--- src/rtl/pair_sort_loader.sv ---
// pair_sort_loader
// ----------------------------------------------------------------------------
// Upstream feeder for the 2-to-4 odd-even merge stage. Accepts a serial stream
// of unsigned samples and groups every four accepted samples into two
// ascending pairs. The pairs are presented in parallel to the merge stage.
//
// Handshakes (both ports): a transfer happens on a rising clk edge where
// valid and ready are both high. The producer keeps data stable while valid
// is high and ready is low. ready never depends on the same port's valid.
//
// Ports:
//   clk        system clock, all state updates on the rising edge
//   rst_n      asynchronous active-low reset
//   clear      synchronous flush of the partial group and any held output
//   in_data    incoming sample (WIDTH bits, unsigned)
//   in_valid   in_data is valid
//   in_ready   block accepts in_data this cycle
//   out_a      sorted pair A: [WIDTH-1:0]=min(s0,s1), [2*WIDTH-1:WIDTH]=max(s0,s1)
//   out_b      sorted pair B: [WIDTH-1:0]=min(s2,s3), [2*WIDTH-1:WIDTH]=max(s2,s3)
//   out_valid  out_a/out_b hold a complete group
//   out_ready  downstream consumes the group this cycle
// ----------------------------------------------------------------------------
module pair_sort_loader #(
    parameter int WIDTH = 8
) (
    input  logic               clk,
    input  logic               rst_n,
    input  logic               clear,
    input  logic [WIDTH-1:0]   in_data,
    input  logic               in_valid,
    output logic               in_ready,
    output logic [2*WIDTH-1:0] out_a,
    output logic [2*WIDTH-1:0] out_b,
    output logic               out_valid,
    input  logic               out_ready
);

    // Number of samples of the current group already taken.
    typedef enum logic [1:0] {
        CNT_0 = 2'd0,
        CNT_1 = 2'd1,
        CNT_2 = 2'd2,
        CNT_3 = 2'd3
    } cnt_t;

    cnt_t               r_cnt;
    cnt_t               w_cnt_nxt;
    logic [WIDTH-1:0]   r_pend;
    logic [WIDTH-1:0]   w_pend_nxt;
    logic [2*WIDTH-1:0] r_out_a;
    logic [2*WIDTH-1:0] w_out_a_nxt;
    logic [2*WIDTH-1:0] r_out_b;
    logic [2*WIDTH-1:0] w_out_b_nxt;
    logic               r_out_valid;
    logic               w_out_valid_nxt;

    logic               w_in_ready;
    logic               w_accept;
    logic               w_xfer;
    logic [WIDTH-1:0]   w_lo;
    logic [WIDTH-1:0]   w_hi;

    // Input is blocked only while a group is held and not being consumed.
    // Because cnt is 0 whenever a group is held, an accept during HOLD can
    // only be the first sample of the next group, which never touches out_a/b.
    assign w_in_ready = !r_out_valid || out_ready;
    assign w_accept   = in_valid && w_in_ready;
    assign w_xfer     = r_out_valid && out_ready;

    // Unsigned compare-exchange of the pending sample with the new one.
    assign w_lo = (r_pend < in_data) ? r_pend : in_data;
    assign w_hi = (r_pend < in_data) ? in_data : r_pend;

    always_ff @(posedge clk or negedge rst_n) begin
        if (!rst_n) begin
            r_cnt       <= CNT_0;
            r_pend      <= '0;
            r_out_a     <= '0;
            r_out_b     <= '0;
            r_out_valid <= 1'b0;
        end else begin
            r_cnt       <= w_cnt_nxt;
            r_pend      <= w_pend_nxt;
            r_out_a     <= w_out_a_nxt;
            r_out_b     <= w_out_b_nxt;
            r_out_valid <= w_out_valid_nxt;
        end
    end

    always_comb begin
        w_cnt_nxt       = r_cnt;
        w_pend_nxt      = r_pend;
        w_out_a_nxt     = r_out_a;
        w_out_b_nxt     = r_out_b;
        w_out_valid_nxt = r_out_valid;

        if (clear) begin
            // Flush wins over any accept or transfer in the same cycle;
            // the presented sample is dropped and output data may stay stale.
            w_cnt_nxt       = CNT_0;
            w_out_valid_nxt = 1'b0;
        end else begin
            if (w_xfer) begin
                w_out_valid_nxt = 1'b0;
            end
            if (w_accept) begin
                unique case (r_cnt)
                    CNT_0: begin
                        w_pend_nxt = in_data;
                        w_cnt_nxt  = CNT_1;
                    end
                    CNT_1: begin
                        w_out_a_nxt = {w_hi, w_lo};
                        w_cnt_nxt   = CNT_2;
                    end
                    CNT_2: begin
                        w_pend_nxt = in_data;
                        w_cnt_nxt  = CNT_3;
                    end
                    CNT_3: begin
                        w_out_b_nxt     = {w_hi, w_lo};
                        w_out_valid_nxt = 1'b1;
                        w_cnt_nxt       = CNT_0;
                    end
                    default: begin
                        w_cnt_nxt = CNT_0;
                    end
                endcase
            end
        end
    end

    assign in_ready  = w_in_ready;
    assign out_a     = r_out_a;
    assign out_b     = r_out_b;
    assign out_valid = r_out_valid;

endmodule

--- config.mk ---
export PLATFORM = ihp-sg13g2
export DESIGN_NAME = pair_sort_loader
export DESIGN_NICKNAME = d
export VERILOG_FILES = /design/src/rtl/pair_sort_loader.sv
export SDC_FILE = /design/constraint.sdc
export NUM_CORES = 1
export LEC_CHECK = 0
export ABC_CLOCK_PERIOD_IN_PS = 3100
export BUFFER_PORTS_ARGS = -buffer_cell sg13g2_buf_4
export CAP_MARGIN = 20
export CELL_PAD_IN_SITES_DETAIL_PLACEMENT = 0
export CELL_PAD_IN_SITES_GLOBAL_PLACEMENT = 1
export CORE_MARGIN = 22
export CORE_UTILIZATION = 42
export CTS_CLUSTER_SIZE = 7
export DETAILED_ROUTE_END_ITERATION = 10
export PLACE_DENSITY_LB_ADDON = 0.1
export RECOVER_POWER = 50
export SETUP_SLACK_MARGIN = 0.1
export SKIP_CTS_REPAIR_TIMING = 1
export SLEW_MARGIN = 20
export SYNTH_ARGS = -nofsm -noshare
export SYNTH_HDL_FRONTEND = slang
export SYNTH_SLANG_ARGS = --single-unit
export TNS_END_PERCENT = 30
--- constraint.sdc ---
create_clock -name clk -period 3.1 [get_ports clk]
set_input_delay 0.62 -clock clk [delete_from_list [all_inputs] [get_ports clk]]
set_output_delay 0.62 -clock clk [all_outputs]
set_load 0.1 [all_outputs]
Word-level counts from Yosys, hierarchy flattened
Cells that the tools add are included.

storage, ports and cells
  output and inout bits = 34
  input port bits = 13
  word-level logic and storage cells = 29
  bits in registers = 43

operators by class
  reduce and logical (&&, ||, !) cells = 10
  bitwise gates (word level) = 1
  multiplexer cells = 9
  equality and inequality tests = 3
  order comparisons = 1

operators with widths
  operator                                       count
  2-to-1 mux 8 bit                               2
  AND reduction 3 bit                            3
  less-than comparator 8 bit                     1
  one-hot mux 2 bit (4 select lines)             1
  == test 2 bit, second input constant           2
  2-to-1 mux 1 bit                               4
  2-to-1 mux 2 bit                               2
  == test 2 x 1 -> 1 bit, second input constant  1
  logical AND 1 bit                              2
  logical NOT 2 bit                              1
  nonzero test 2 bit                             1
  OR reduction 2 bit                             1
  logical NOT 1 bit                              1
  logical OR 1 bit                               1
  NOT 1 bit                                      1

Depth between registers and ports, before layout
Gate-level depths: netlist of the first run.

  word-level depth = 5
  mapped depth = 8
  gate-level depth less buffers = 5

Worst setup path before layout of the first run
No wires, ideal clock.

  kind = in2reg
  start = input out_ready
  end = register r_out_a[12] (netlist: out_a[12])
  setup time = 0.127 ns
  stages on the path = 7
  required time = 2.973 ns
  path slack = 1.408 ns
  arrival time = 1.565 ns
  path buffers = 2
  path through = nand2b_2 -> and4_1 -> buf_2 -> buf_4 -> and2_1 -> a22oi_1 -> nand3b_1

on the way
  word-level cells in the longest chain between the ends = 3

RTL lines
  what                           RTL line  RTL
  from (decl)                    35        input logic out_ready
  logical OR 1 bit               66        assign w_in_ready = !r_out_valid || out_ready;
  logical AND 1 bit              67        assign w_accept = in_valid && w_in_ready;
  AND reduction 3 bit (no line)  --
  to (signal assigned)           84        r_out_a <= w_out_a_nxt;
  to (decl)                      50        logic [2*WIDTH-1:0] r_out_a;

Every way passes these cells.
A chain may end at the register's enable or synchronous reset.

Worst setup path after layout of the first run
  start = input out_ready
  end = register r_out_b[3] (netlist: out_b[3])

on the way
  word-level cells in the longest chain between the ends = 3

RTL lines
  what                           RTL line  RTL
  logical OR 1 bit               66
  logical AND 1 bit              67
  AND reduction 3 bit (no line)  --
  to (signal assigned)           85        r_out_b <= w_out_b_nxt;
  to (decl)                      52        logic [2*WIDTH-1:0] r_out_b;

Every way passes these cells.

==> results of run 1 <==
-- routing by layer --
layer,wire (um),vias up
Metal5,0,-
Metal4,341,0
Metal3,4860,49
Metal2,4990,1078
Metal1,-,1242
-- worst paths after layout --
path | startpoint | to | cells past startpoint
min in group asynchronous | rst_n | out_a[5]$_DFFE_PN0P_ | 1
worst max-delay path | out_ready | out_b[3]$_DFFE_PN0P_ | 8
worst min-delay path | out_a[15]$_DFFE_PN0P_ | out_a[15]$_DFFE_PN0P_ | 2
worst min register to register | out_a[15]$_DFFE_PN0P_ | out_a[15]$_DFFE_PN0P_ | 2
worst max register to register | r_pend[0]$_DFFE_PN0P_ | out_b[13]$_DFFE_PN0P_ | 7
max in group asynchronous | rst_n | out_a[15]$_DFFE_PN0P_ | 4
-- registers in the layout, summed over array words and instances, names as in the netlist --
register and count:
r_pend 8, out_valid 1, r_cnt 2, out_b 16, out_a 16
-- through the flow --
step                std cells  power [W]  area (um^2)  setup slack, ps  util [%]
floorplan                 292    0.00175         4850             1410         -
global placement          349    0.00198         5350             1140      47.2
detailed placement        349    0.00198         5350             1160      47.2
CTS                       363    0.00223         5500             1380      48.6
global route              363    0.00223         5370             1120      47.4
finish                    363    0.00215         5370             1230      47.4
-- kinds of logic (layout without fill, tap and decap cells) --
group,count (synthesis),in the layout
simple gates,130,130
compound gates,72,72
flops,43,43
buf+inv,38,109
mux,8,8
xor+xnor,1,1
-- final cells by class --
| type | instances | area, um^2 | area share, % |
|---|---|---|---|
| multi-input combinational | 211 | 2220 | 41.4 |
| sequential | 43 | 2110 | 39.2 |
| timing repair buffer | 87 | 835 | 15.6 |
| clock buffer | 9 | 131 | 2.43 |
| inverter | 8 | 47.2 | 0.879 |
| clock inverter | 5 | 27.2 | 0.507 |
-- placed cells by master, fill, tap and decap left out --
cell type and n:
inv_2 2, inv_1 11, nand2_1 38, buf_1 59, nand2b_2 2, xnor2_1 1
a21oi_2 1, a221oi_1 26, nand2b_1 5, nand4_1 3, a22oi_1 24, a21oi_1 4
mux2_1 8, and4_1 2, or3_1 1, nand3_1 24, dfrbpq_1 43, nor2b_1 4
nand3b_1 24, dlygate4sd2_1 1, nor2_1 8, o21ai_1 17, nor2b_2 1, buf_4 36
and2_1 18
-- worst register-to-register path: stages (launching register included) --
cell	delay [ps]
dfrbpq_1	270
nand2b_1	110
a21oi_1	30
o21ai_1	260
buf_1	230
buf_1	210
a221oi_1	120
nand3b_1	140
-- power by group through the flow --
| stage | sequential [W] | clock (W) | combinational [W] |
|---|---|---|---|
| floorplan | 0.00150 | 0 | 0.000250 |
| global placement | 0.00105 | 0 | 0.000928 |
| detailed placement | 0.00105 | 0 | 0.000928 |
| CTS | 0.00104 | 0.000254 | 0.000932 |
| global route | 0.00105 | 0.000273 | 0.000910 |
| finish | 0.00104 | 0.000249 | 0.000864 |
==> run summary, run 1 <==
The number of global-route vias before repair is 2,513. The hold violation total from the final report is 0. Based on the critical path, the design can be clocked at up to 536 MHz. The overall routed net length is 10,200 um.

The initial antenna violation count came out at 0. Across all layers, the routed design uses 2,369 vias. The max-fanout violation count came out at 0.

The maximum number of pins on one net before global-route repair is 9. The number of max-slew violations in the final report was 0. Counting instances in the post-synthesis netlist gives the leading cell types as 43 x dfrbpq_1, 38 x nand2_1, 26 x a221oi_1. After synthesis, the mean cell area works out to 16.6 um^2. Routability-driven placement finished with a final weighted congestion of 0.494. The largest total area in the synthesized netlist belongs to dfrbpq_1.

The summed negative setup slack over all endpoints came out at 0 ps. Once detail routing completed, the nets flagged for antenna violations numbered 0. The slew at the pin closest to its max-slew limit is 442 ps. IR analysis of the VDD net gives a maximum drop of 3790 uV.

Global routing used 6.08% of the available tracks across all layers. The first global-routing pass estimated 16,000 um of wire. The count of pins on the block boundary came out at 47. TritonCTS built the clock tree. The top-area cell type share of the netlist area is 43.4%. The clock slew seen by the registers of the worst setup and hold paths is 50 ps. The average routed wire per standard cell came out at 28.1 um. Of all nets on the critical path, the largest fanout is 8. The simple-gate share of the synthesized area came out at 25.2%. The most used flip-flop cell after synthesis is dfrbpq_1. The run finished with clean final reports. The placed wire-length estimate after detailed placement came out at 7720 um. The final clock skew is 8.47 ps. The kind of critical path is input pin to flip-flop.

The share of the yosys chip area belonging to registers came out at 43.4%. Setup violations remaining at the end of the flow were counted as 0. The synthesized net count is 305. After synthesis, the cell types taking the most area are dfrbpq_1 43%, a221oi_1 7.8%, nand3b_1 6.3%.

The number of input and output port buffers inserted came out at 46. The routing layer with the top usage in global route is Metal2. The dominant combinational cell family by area after synthesis is simple AND/OR/NAND/NOR gates. The largest delay contributor family on the critical path is simple AND/OR/NAND/NOR gates.

The clock root buffer master is buf_4. The buffers plus inverters on the worst setup path is 3. The core region is 11,300 um^2. The flow inserted 0 tap cells. The number of cell rows came out at 28.

Max-cap violations in this run came to 0. The worst hold margin came out at 286 ps. The combinational group share of total power came out at 40.2%. The data arrival at the endpoint of the critical path is 1990 ps. The area of the mapped netlist came out at 4850 um^2.

After technology mapping, the gate count stands at 292. The min-delay analysis places its worst path in the category flip-flop to flip-flop. The fraction of Metal3 tracks used by global routing is 10.1%. For this run, the number of Yosys warnings is 1. The relative area change from synthesis to final layout came out at 10.7%. The part of the cycle the worst path needs came out at 60.2%. Once the floorplan was initialized, standard cells occupied 42.8% of the core. The register-to-register setup slack is 1590 ps. The remaining max-slew budget at the tightest pin came out at 82.4%. The count of different cell masters after synthesis came out at 28. The number of clock sinks is 43. The static power due to leakage came out at 393 nW. Among the stages of the critical path, the cell type that occurs most often is buf_1. The multiplexer fraction of the synthesized cell area is 2.99%. The number of CTS-inserted buffers is 9. Per report_power, the clock group accounts for 11.6% of the total. In the routed design, unresolved DRC markers number 0. The worst setup path is captured at a flip-flop. In this run the power density over the cells is 401 nW/um^2. The minimum clock period after layout is 1870 ps. The cell-internal power is 0.00128 W. The required time of the critical path is 3220 ps. The iteration count of the initial detailed-routing pass is 4. Among all cell types in the netlist, the one instantiated most often is dfrbpq_1. The clock network latency to the later pin of the worst-skew pair came out at 240 ps. CTS built an H-tree with a depth of 3. The net switching power is 0.000873 W.

After synthesis the netlist holds a flip-flop and latch count of 43. The worst setup path is launched from an input pin. The fraction of layout cells with a size suffix above 1 came out at 11.6%. For this design, the slowest cell found on the critical path is nand4_1. The highest cell delay on the worst timing path is 390 ps. Walking the worst path, the cells encountered are dlygate4sd2_1, nand2b_1, nand4_1, buf_1, buf_1, nor2_1, nand3_1, nand3b_1.

Setup repair after global routing left no endpoint under its margin. In the global route stage, Metal2 resource usage came out at 14.7%. For this run, global-route usage on Metal4 was measured as 0%. The number of DRC violations after detailed-routing iteration 0 is 157. The overall die area is 22,900 um^2. The number of diodes is 0. Counting along the longest clock path gives a buffer depth of 2. After global routing the overflow that remains totals 0.

The switching fraction of total power is 40.6%. The count of nets after finishing is 373. The die is 151 um wide. The fraction of the mapped netlist area in compound gates is 17.4%. The xor-xnor portion of the synthesized cell area came out at 0.299%. The post-detailed-route via-to-cell ratio came out at 6.53. The filler cells instantiated in the layout total 712. The die span in y came out at 151 um. The register share of total power is 48.2%.
No activity file was read; power rests on OpenSTA's default activity.
==> run 2: changes to the inputs <==
ABC_CLOCK_PERIOD_IN_PS = 1950   (was 3100)
clock period = 1.95 ns   (was 3.1 ns; I/O delays follow)
==> run summary, run 2 (synthesis results as in run 1) <==
The number of global-route vias before repair is 2,523 (+0.40%). Leaving out fill and tap cells, the most frequent cell in the layout is buf_1. The max-fanout violation count came out at 0 (unchanged).

The summed negative setup slack over all endpoints came out at 0 ps (unchanged). The top cell types in the final layout, fill and taps aside, are 62 x buf_1, 44 x buf_4, 43 x dfrbpq_1, 38 x nand2_1, 26 x a221oi_1. The number of max-slew violations in the final report is 0 (unchanged). The upper clock frequency limit is 678 MHz. The number of cell rows is 28 (unchanged). The placed wire-length estimate after detailed placement is 7980 um (+3.3%). The count of pins on the block boundary was 47 (unchanged). The number of clock sinks came out at 43 (unchanged).

The post-detailed-route via-to-cell ratio is 6.55 (+0.34%). The number of DRC violations after detailed-routing iteration 0 is 187 (+19%). Setup repair after global routing left no endpoint under its margin. The overall die area came to 22,900 um^2 (unchanged). The number of buffers on the longest clock path came to 2 (unchanged).

The slew at the pin closest to its max-slew limit is 429 ps (-12.9 ps). The clock network latency to the later pin of the worst-skew pair is 230 ps (about the same). The final clock skew was 3.68 ps (-4.79 ps). Relative to the synthesized area, the layout overhead comes to 13.3%. The run finished with clean final reports. The required time of the critical path came to 2050 ps (-1170 ps).

The startpoint kind of the worst setup timing path is a flip-flop. The register-to-register setup slack came out at 480 ps (-1110 ps). The tap cell instance count came out at 0 (unchanged). The beginning of the critical path is r_pend[3]$_DFFE_PN0P_. The final routed DRC violation total is 0 (unchanged). The number of CTS-inserted buffers came to 9 (unchanged). The maximum number of pins on one net before global-route repair came to 9 (unchanged). The die span in y is 151 um (unchanged).

The power per unit of standard cell area was 630 nW/um^2 (+57%). The static power due to leakage was 387 nW (-1.5%). The final design instance area without fill was 5500 um^2 (+2.4%). The remaining max-slew budget at the tightest pin came to 82.9% (+0.51 points). The critical hold path startpoint is out_a[15]$_DFFE_PN0P_.

The data arrival at the endpoint of the critical path is 1580 ps (-410 ps). The final setup violation count came out at 0 (unchanged). The core box area is 11,300 um^2 (unchanged). The iteration count of the initial detailed-routing pass is 4 (unchanged). The overall routed net length came out at 10,600 um (+3.6%). The maximum resistive drop on vdd came to 5610 uV (+48%). The number of diodes is 0 (unchanged). The average routed wire per standard cell came out at 28.2 um (+0.52%).

The number of input and output port buffers inserted came out at 46 (unchanged). The worst hold-check path type is flip-flop to flip-flop. The final critical path takes up 75.6% of the cycle.

The effective utilization at floorplan is 42.8% (unchanged). The total via count in the routed design came out at 2,449 (+3.4%). The remaining antenna violation count after routing is 0 (unchanged). The root buffer cell chosen for the clock tree is buf_4.

The worst setup path is captured at a flip-flop. The placement-stage cell area came out at 5430 um^2 (+1.7%). The count of nets after finishing came out at 384 (+2.9%). The fraction of layout cells with a size suffix above 1 came to 13.4% (+1.8 points). The global route total overflow came out at 0 (unchanged).

The initial antenna violation count is 0 (unchanged). The clock tree from TritonCTS is done. The hold violation total from the final report was 0 (unchanged).

The number of maximum-capacitance violations is 0 (unchanged). The minimum clock period after layout is 1470 ps. The H-tree depth came out at 3 (unchanged). The beginning of the worst register-to-register path is r_pend[3]$_DFFE_PN0P_. The first-pass GRT wire length is 16,800 um (+5.0%). The die outline width came out at 151 um (unchanged).

The final weighted congestion in routability-driven placement came out at 0.499 (+0.99%). The critical path is of the flip-flop to flip-flop type. The clock slew seen by the registers of the worst setup and hold paths is 50 ps (about the same). The combined global-route utilization of all metal layers is 6.38% (+0.31 points). The highest fanout seen on the critical path was 7 (-1).
-- run 2: cell count changes in the layout (fill, tap and decap cells not counted), sizes merged --
cell | before | now
buf | 95 | 107
dlygate4sd2 | 1 | 0
-- run 2: cell type report --
type                       count  area, um^2
clock buffer                   9         131
clock inverter                 5        27.2
fill                         703        5830
inverter                       8        47.2
multi-input combinational    211        2220
sequential                    43        2110
timing repair buffer          98         967
-- run 2: worst max-delay path, stage by stage, from the launching register on --
cell and delay (ps):
dfrbpq_1 280, nand2b_1 130, nand2_1 60, a221oi_1 190, buf_1 190, buf_1 160, buf_1 140, a221oi_1 100
nand3b_1 110
-- run 2: metal layers --
metal	vias up	track usage [%]	wire (um)
Metal2	1132	15.6	5170
Metal1	1266	-	-
Metal4	2	0	347
Metal3	49	10.6	5000
Metal5	-	0	29
-- run 2: worst paths after layout --
kind,end,cells past startpoint
worst max-delay path,out_a[2]$_DFFE_PN0P_,8
max in group asynchronous,out_b[4]$_DFFE_PN0P_,2
worst min-delay path,out_a[15]$_DFFE_PN0P_,2
min in group asynchronous,out_b[8]$_DFFE_PN0P_,1
worst min register to register,out_a[15]$_DFFE_PN0P_,2
worst max register to register,out_a[2]$_DFFE_PN0P_,8
-- run 2: stage by stage --
step	power [W]	utilization (%)	setup WS, ps	hold slack [ps]	instances
6_report	0.00346	48.5	475	283	374
5_1_grt	0.00362	48.5	344	274	374
4_1_cts	0.00356	49.4	496	289	374
3_5_place_dp	0.00317	48.0	348	280	360
3_3_place_gp	0.00316	48.0	402	276	360
2_1_floorplan	0.00279	-	285	293	292
-- run 2: report_power, final --
| group | switching (W) | total [W] | internal (W) |
|---|---|---|---|
| Sequential | 0.000119 | 0.00166 | 0.00154 |
| Clock | 0.000207 | 0.000385 | 0.000178 |
| Combinational | 0.00106 | 0.00142 | 0.000357 |
| Total | 0.00139 | 0.00346 | 0.00207 |
==> run 3: changes to the inputs <==
ABC_CLOCK_PERIOD_IN_PS = 1250   (was 1950)
CORE_UTILIZATION = 41   (was 42)
clock period = 1.25 ns   (was 1.95 ns; I/O delays follow)
==> run summary, run 3 (synthesis results as in run 1) <==
The register share of total power is 45.3% (-2.5 points). The hold violation total from the final report is 0 (unchanged). The core box area came to 11,500 um^2 (+1.3%). The worst hold margin is 159 ps (-124 ps).

The final clock skew was 5.25 ps (+1.58 ps). The initial antenna violation count is 0 (unchanged). The final routed DRC violation total is 0 (unchanged).

The share of power burned in the clock network was 11.2% (about the same). The number of clock sinks is 43 (unchanged). The post-detailed-route via-to-cell ratio came out at 6.42 (-2.0%). STA classifies the critical path startpoint as a flip-flop.

The data arrival at the endpoint of the critical path came out at 1300 ps (-280 ps). The max-fanout violation count came out at 0 (unchanged). The placed wire-length estimate after detailed placement is 8520 um (+6.8%). The cell-internal power came out at 0.00341 W (+65%). The number of buffers on the longest clock path came out at 2 (unchanged). The combinational group share of total power came out at 43.4% (+2.3 points).

The iteration count of the initial detailed-routing pass came out at 4 (unchanged). The count of nets after finishing was 416 (+8.3%). The average routed wire per standard cell is 26.6 um (-5.7%). The final design instance area without fill is 6020 um^2 (+9.6%).

The number of input and output port buffers inserted is 46 (unchanged). The net switching power was 0.00221 W (+59%). The effective utilization at floorplan is 42.2% (-0.57 points). The final standard cell utilization of the core is 52.4% (+3.9 points). The number of max-slew violations in the final report is 0 (unchanged). The combined global-route utilization of all metal layers came out at 6.53% (+0.15 points). The relative area change from synthesis to final layout is 24.2%.

The minimum clock period after layout came out at 1190 ps (-289 ps). The die span in y came to 153 um (+0.86%). The number of cell rows is 28 (unchanged). The clock network latency to the later pin of the worst-skew pair is 240 ps (about the same).

The capturing element type of the critical path is a flip-flop. The number of DRC violations after detailed-routing iteration 0 was 162 (-13%). The number of CTS-inserted buffers came to 9 (unchanged). The power per unit of standard cell area came out at 934 nW/um^2 (+48%). The final weighted congestion in routability-driven placement came out at 0.496 (-0.52%). The final setup violation count is 0 (unchanged). The fraction of layout cells with a size suffix above 1 was 21.3% (+8.0 points). The library cell used most frequently in the layout, excluding fill and tap cells, is buf_1.

The die outline width came out at 153 um (+0.86%). The upper clock frequency limit came out at 844 MHz (+24%). The number of diodes is 0 (unchanged). The required time of the critical path came out at 1370 ps (-680 ps).

In the layout the commonest cells are 63 x buf_1, 53 x buf_4, 42 x dfrbpq_1, 38 x nand2_1, 26 x a221oi_1. The first-pass GRT wire length was 17,500 um (+4.2%). The overall die area is 23,300 um^2 (+1.7%). The H-tree depth is 3 (unchanged). The number of global-route vias before repair is 2,702 (+7.1%). Setup repair after global routing could not meet its margin everywhere. The maximum number of pins on one net before global-route repair came out at 9 (unchanged). The overall routed net length came out at 10,900 um (+2.9%). The area used by sequential logic in the layout was 2110 um^2 (about the same). The count of pins on the block boundary is 47 (unchanged). The remaining antenna violation count after routing is 0 (unchanged). The worst slack after detailed placement came out at -16.3 ps (-364 ps).

TritonCTS built the clock tree. The switching fraction of total power is 39.4% (-0.82 points). The slew at the pin closest to its max-slew limit is 425 ps (-4.19 ps).

The filler cell count in the final layout is 689 (-2.0%). The flow ran to the end, and the final reports show no timing, DRC or antenna violations. The clock slew seen by the registers of the worst setup and hold paths came to 50 ps (about the same).

The number of maximum-capacitance violations came out at 0 (unchanged). The highest fanout seen on the critical path came out at 6 (-1). The area of combinational cells with multiple inputs was 2230 um^2 (+0.41%). The kind of critical path is flip-flop to flip-flop.

The part of the cycle the worst path needs is 94.8% (+19 points). CTS placed an instance of buf_4 at the clock tree root. The tap cell instance count is 0 (unchanged). The static power due to leakage came to 375 nW (-3.0%). The worst hold-check path type is input pin to flip-flop.

The maximum resistive drop on vdd is 11,200 uV (+100%). The remaining max-slew budget at the tightest pin is 83.1% (+0.17 points). The placement-stage cell area is 5870 um^2 (+8.0%). The total via count in the routed design came out at 2,618 (+6.9%). The global route total overflow came to 0 (unchanged). The final critical-path setup slack came out at 64.7 ps (-411 ps).
## run 3: cell types whose count changed in the layout (fill, tap and decap cells not counted)
| cell | change |
|---|---|
| dfrbpq_1 | -1 |
| buf_8 | +11 |
| buf_1 | +1 |
| dfrbpq_2 | +1 |
| nor2b_2 | +2 |
| and4_2 | +1 |
| buf_4 | +9 |
| nor2b_1 | -2 |
| and4_1 | -1 |
| buf_2 | +13 |
## run 3: power groups by stage
stage / registers (W) / logic (W) / clock network, W
after floorplan: 0.00373 / 0.000616 / 0
after global placement: 0.00257 / 0.00251 / 0
after detailed placement: 0.00258 / 0.00251 / 0
after CTS: 0.00256 / 0.00252 / 0.000658
after global routing: 0.00258 / 0.00258 / 0.000717
final: 0.00255 / 0.00244 / 0.000632
## run 3: final timing paths
path,start,cells after the start,end,slack (ps)
max in group asynchronous,rst_n,3,out_b[1]$_DFFE_PN0P_,390
worst max-delay path,r_pend[6]$_DFFE_PN0P_,8,out_b[4]$_DFFE_PN0P_,60
worst max register to register,r_pend[6]$_DFFE_PN0P_,8,out_b[4]$_DFFE_PN0P_,60
worst min register to register,out_a[15]$_DFFE_PN0P_,2,out_a[15]$_DFFE_PN0P_,290
min in group asynchronous,rst_n,1,out_b[9]$_DFFE_PN0P_,340
worst min-delay path,clear,2,r_cnt[1]$_DFFE_PN0P_,160
## run 3: area by class of cell
cell class	instances	share of cell area, %
repair buffers	130	24.4
clock inverters	5	0.452
flip-flops and latches	43	35.0
inverters	8	0.783
clock buffers	11	2.41
multi-input cells	211	37.0
## run 3: routing by layer
| layer | track usage [%] | wire length [um] |
|---|---|---|
| Metal4 | 0.0783 | 344 |
| Metal2 | 16.3 | 5580 |
| Metal3 | 10.5 | 4940 |
| Metal5 | 0 | 0 |
## run 3: metrics by stage
stage | instances | setup TNS (ps) | power [W]
floorplan | 292 | -4200 | 0.00434
detailed placement | 385 | -49.8 | 0.00510
global placement | 385 | 0 | 0.00509
global route | 408 | -65.2 | 0.00588
CTS | 401 | 0 | 0.00574
finish | 408 | 0 | 0.00563
## run 3: worst max-delay path, cell delays in order (launching register included)
cell and delay (ps):
dfrbpq_1 190, nand2b_2 90, o21ai_1 60, a221oi_1 210
buf_4 170, buf_1 90, buf_1 70, a221oi_1 80
nand3b_1 110
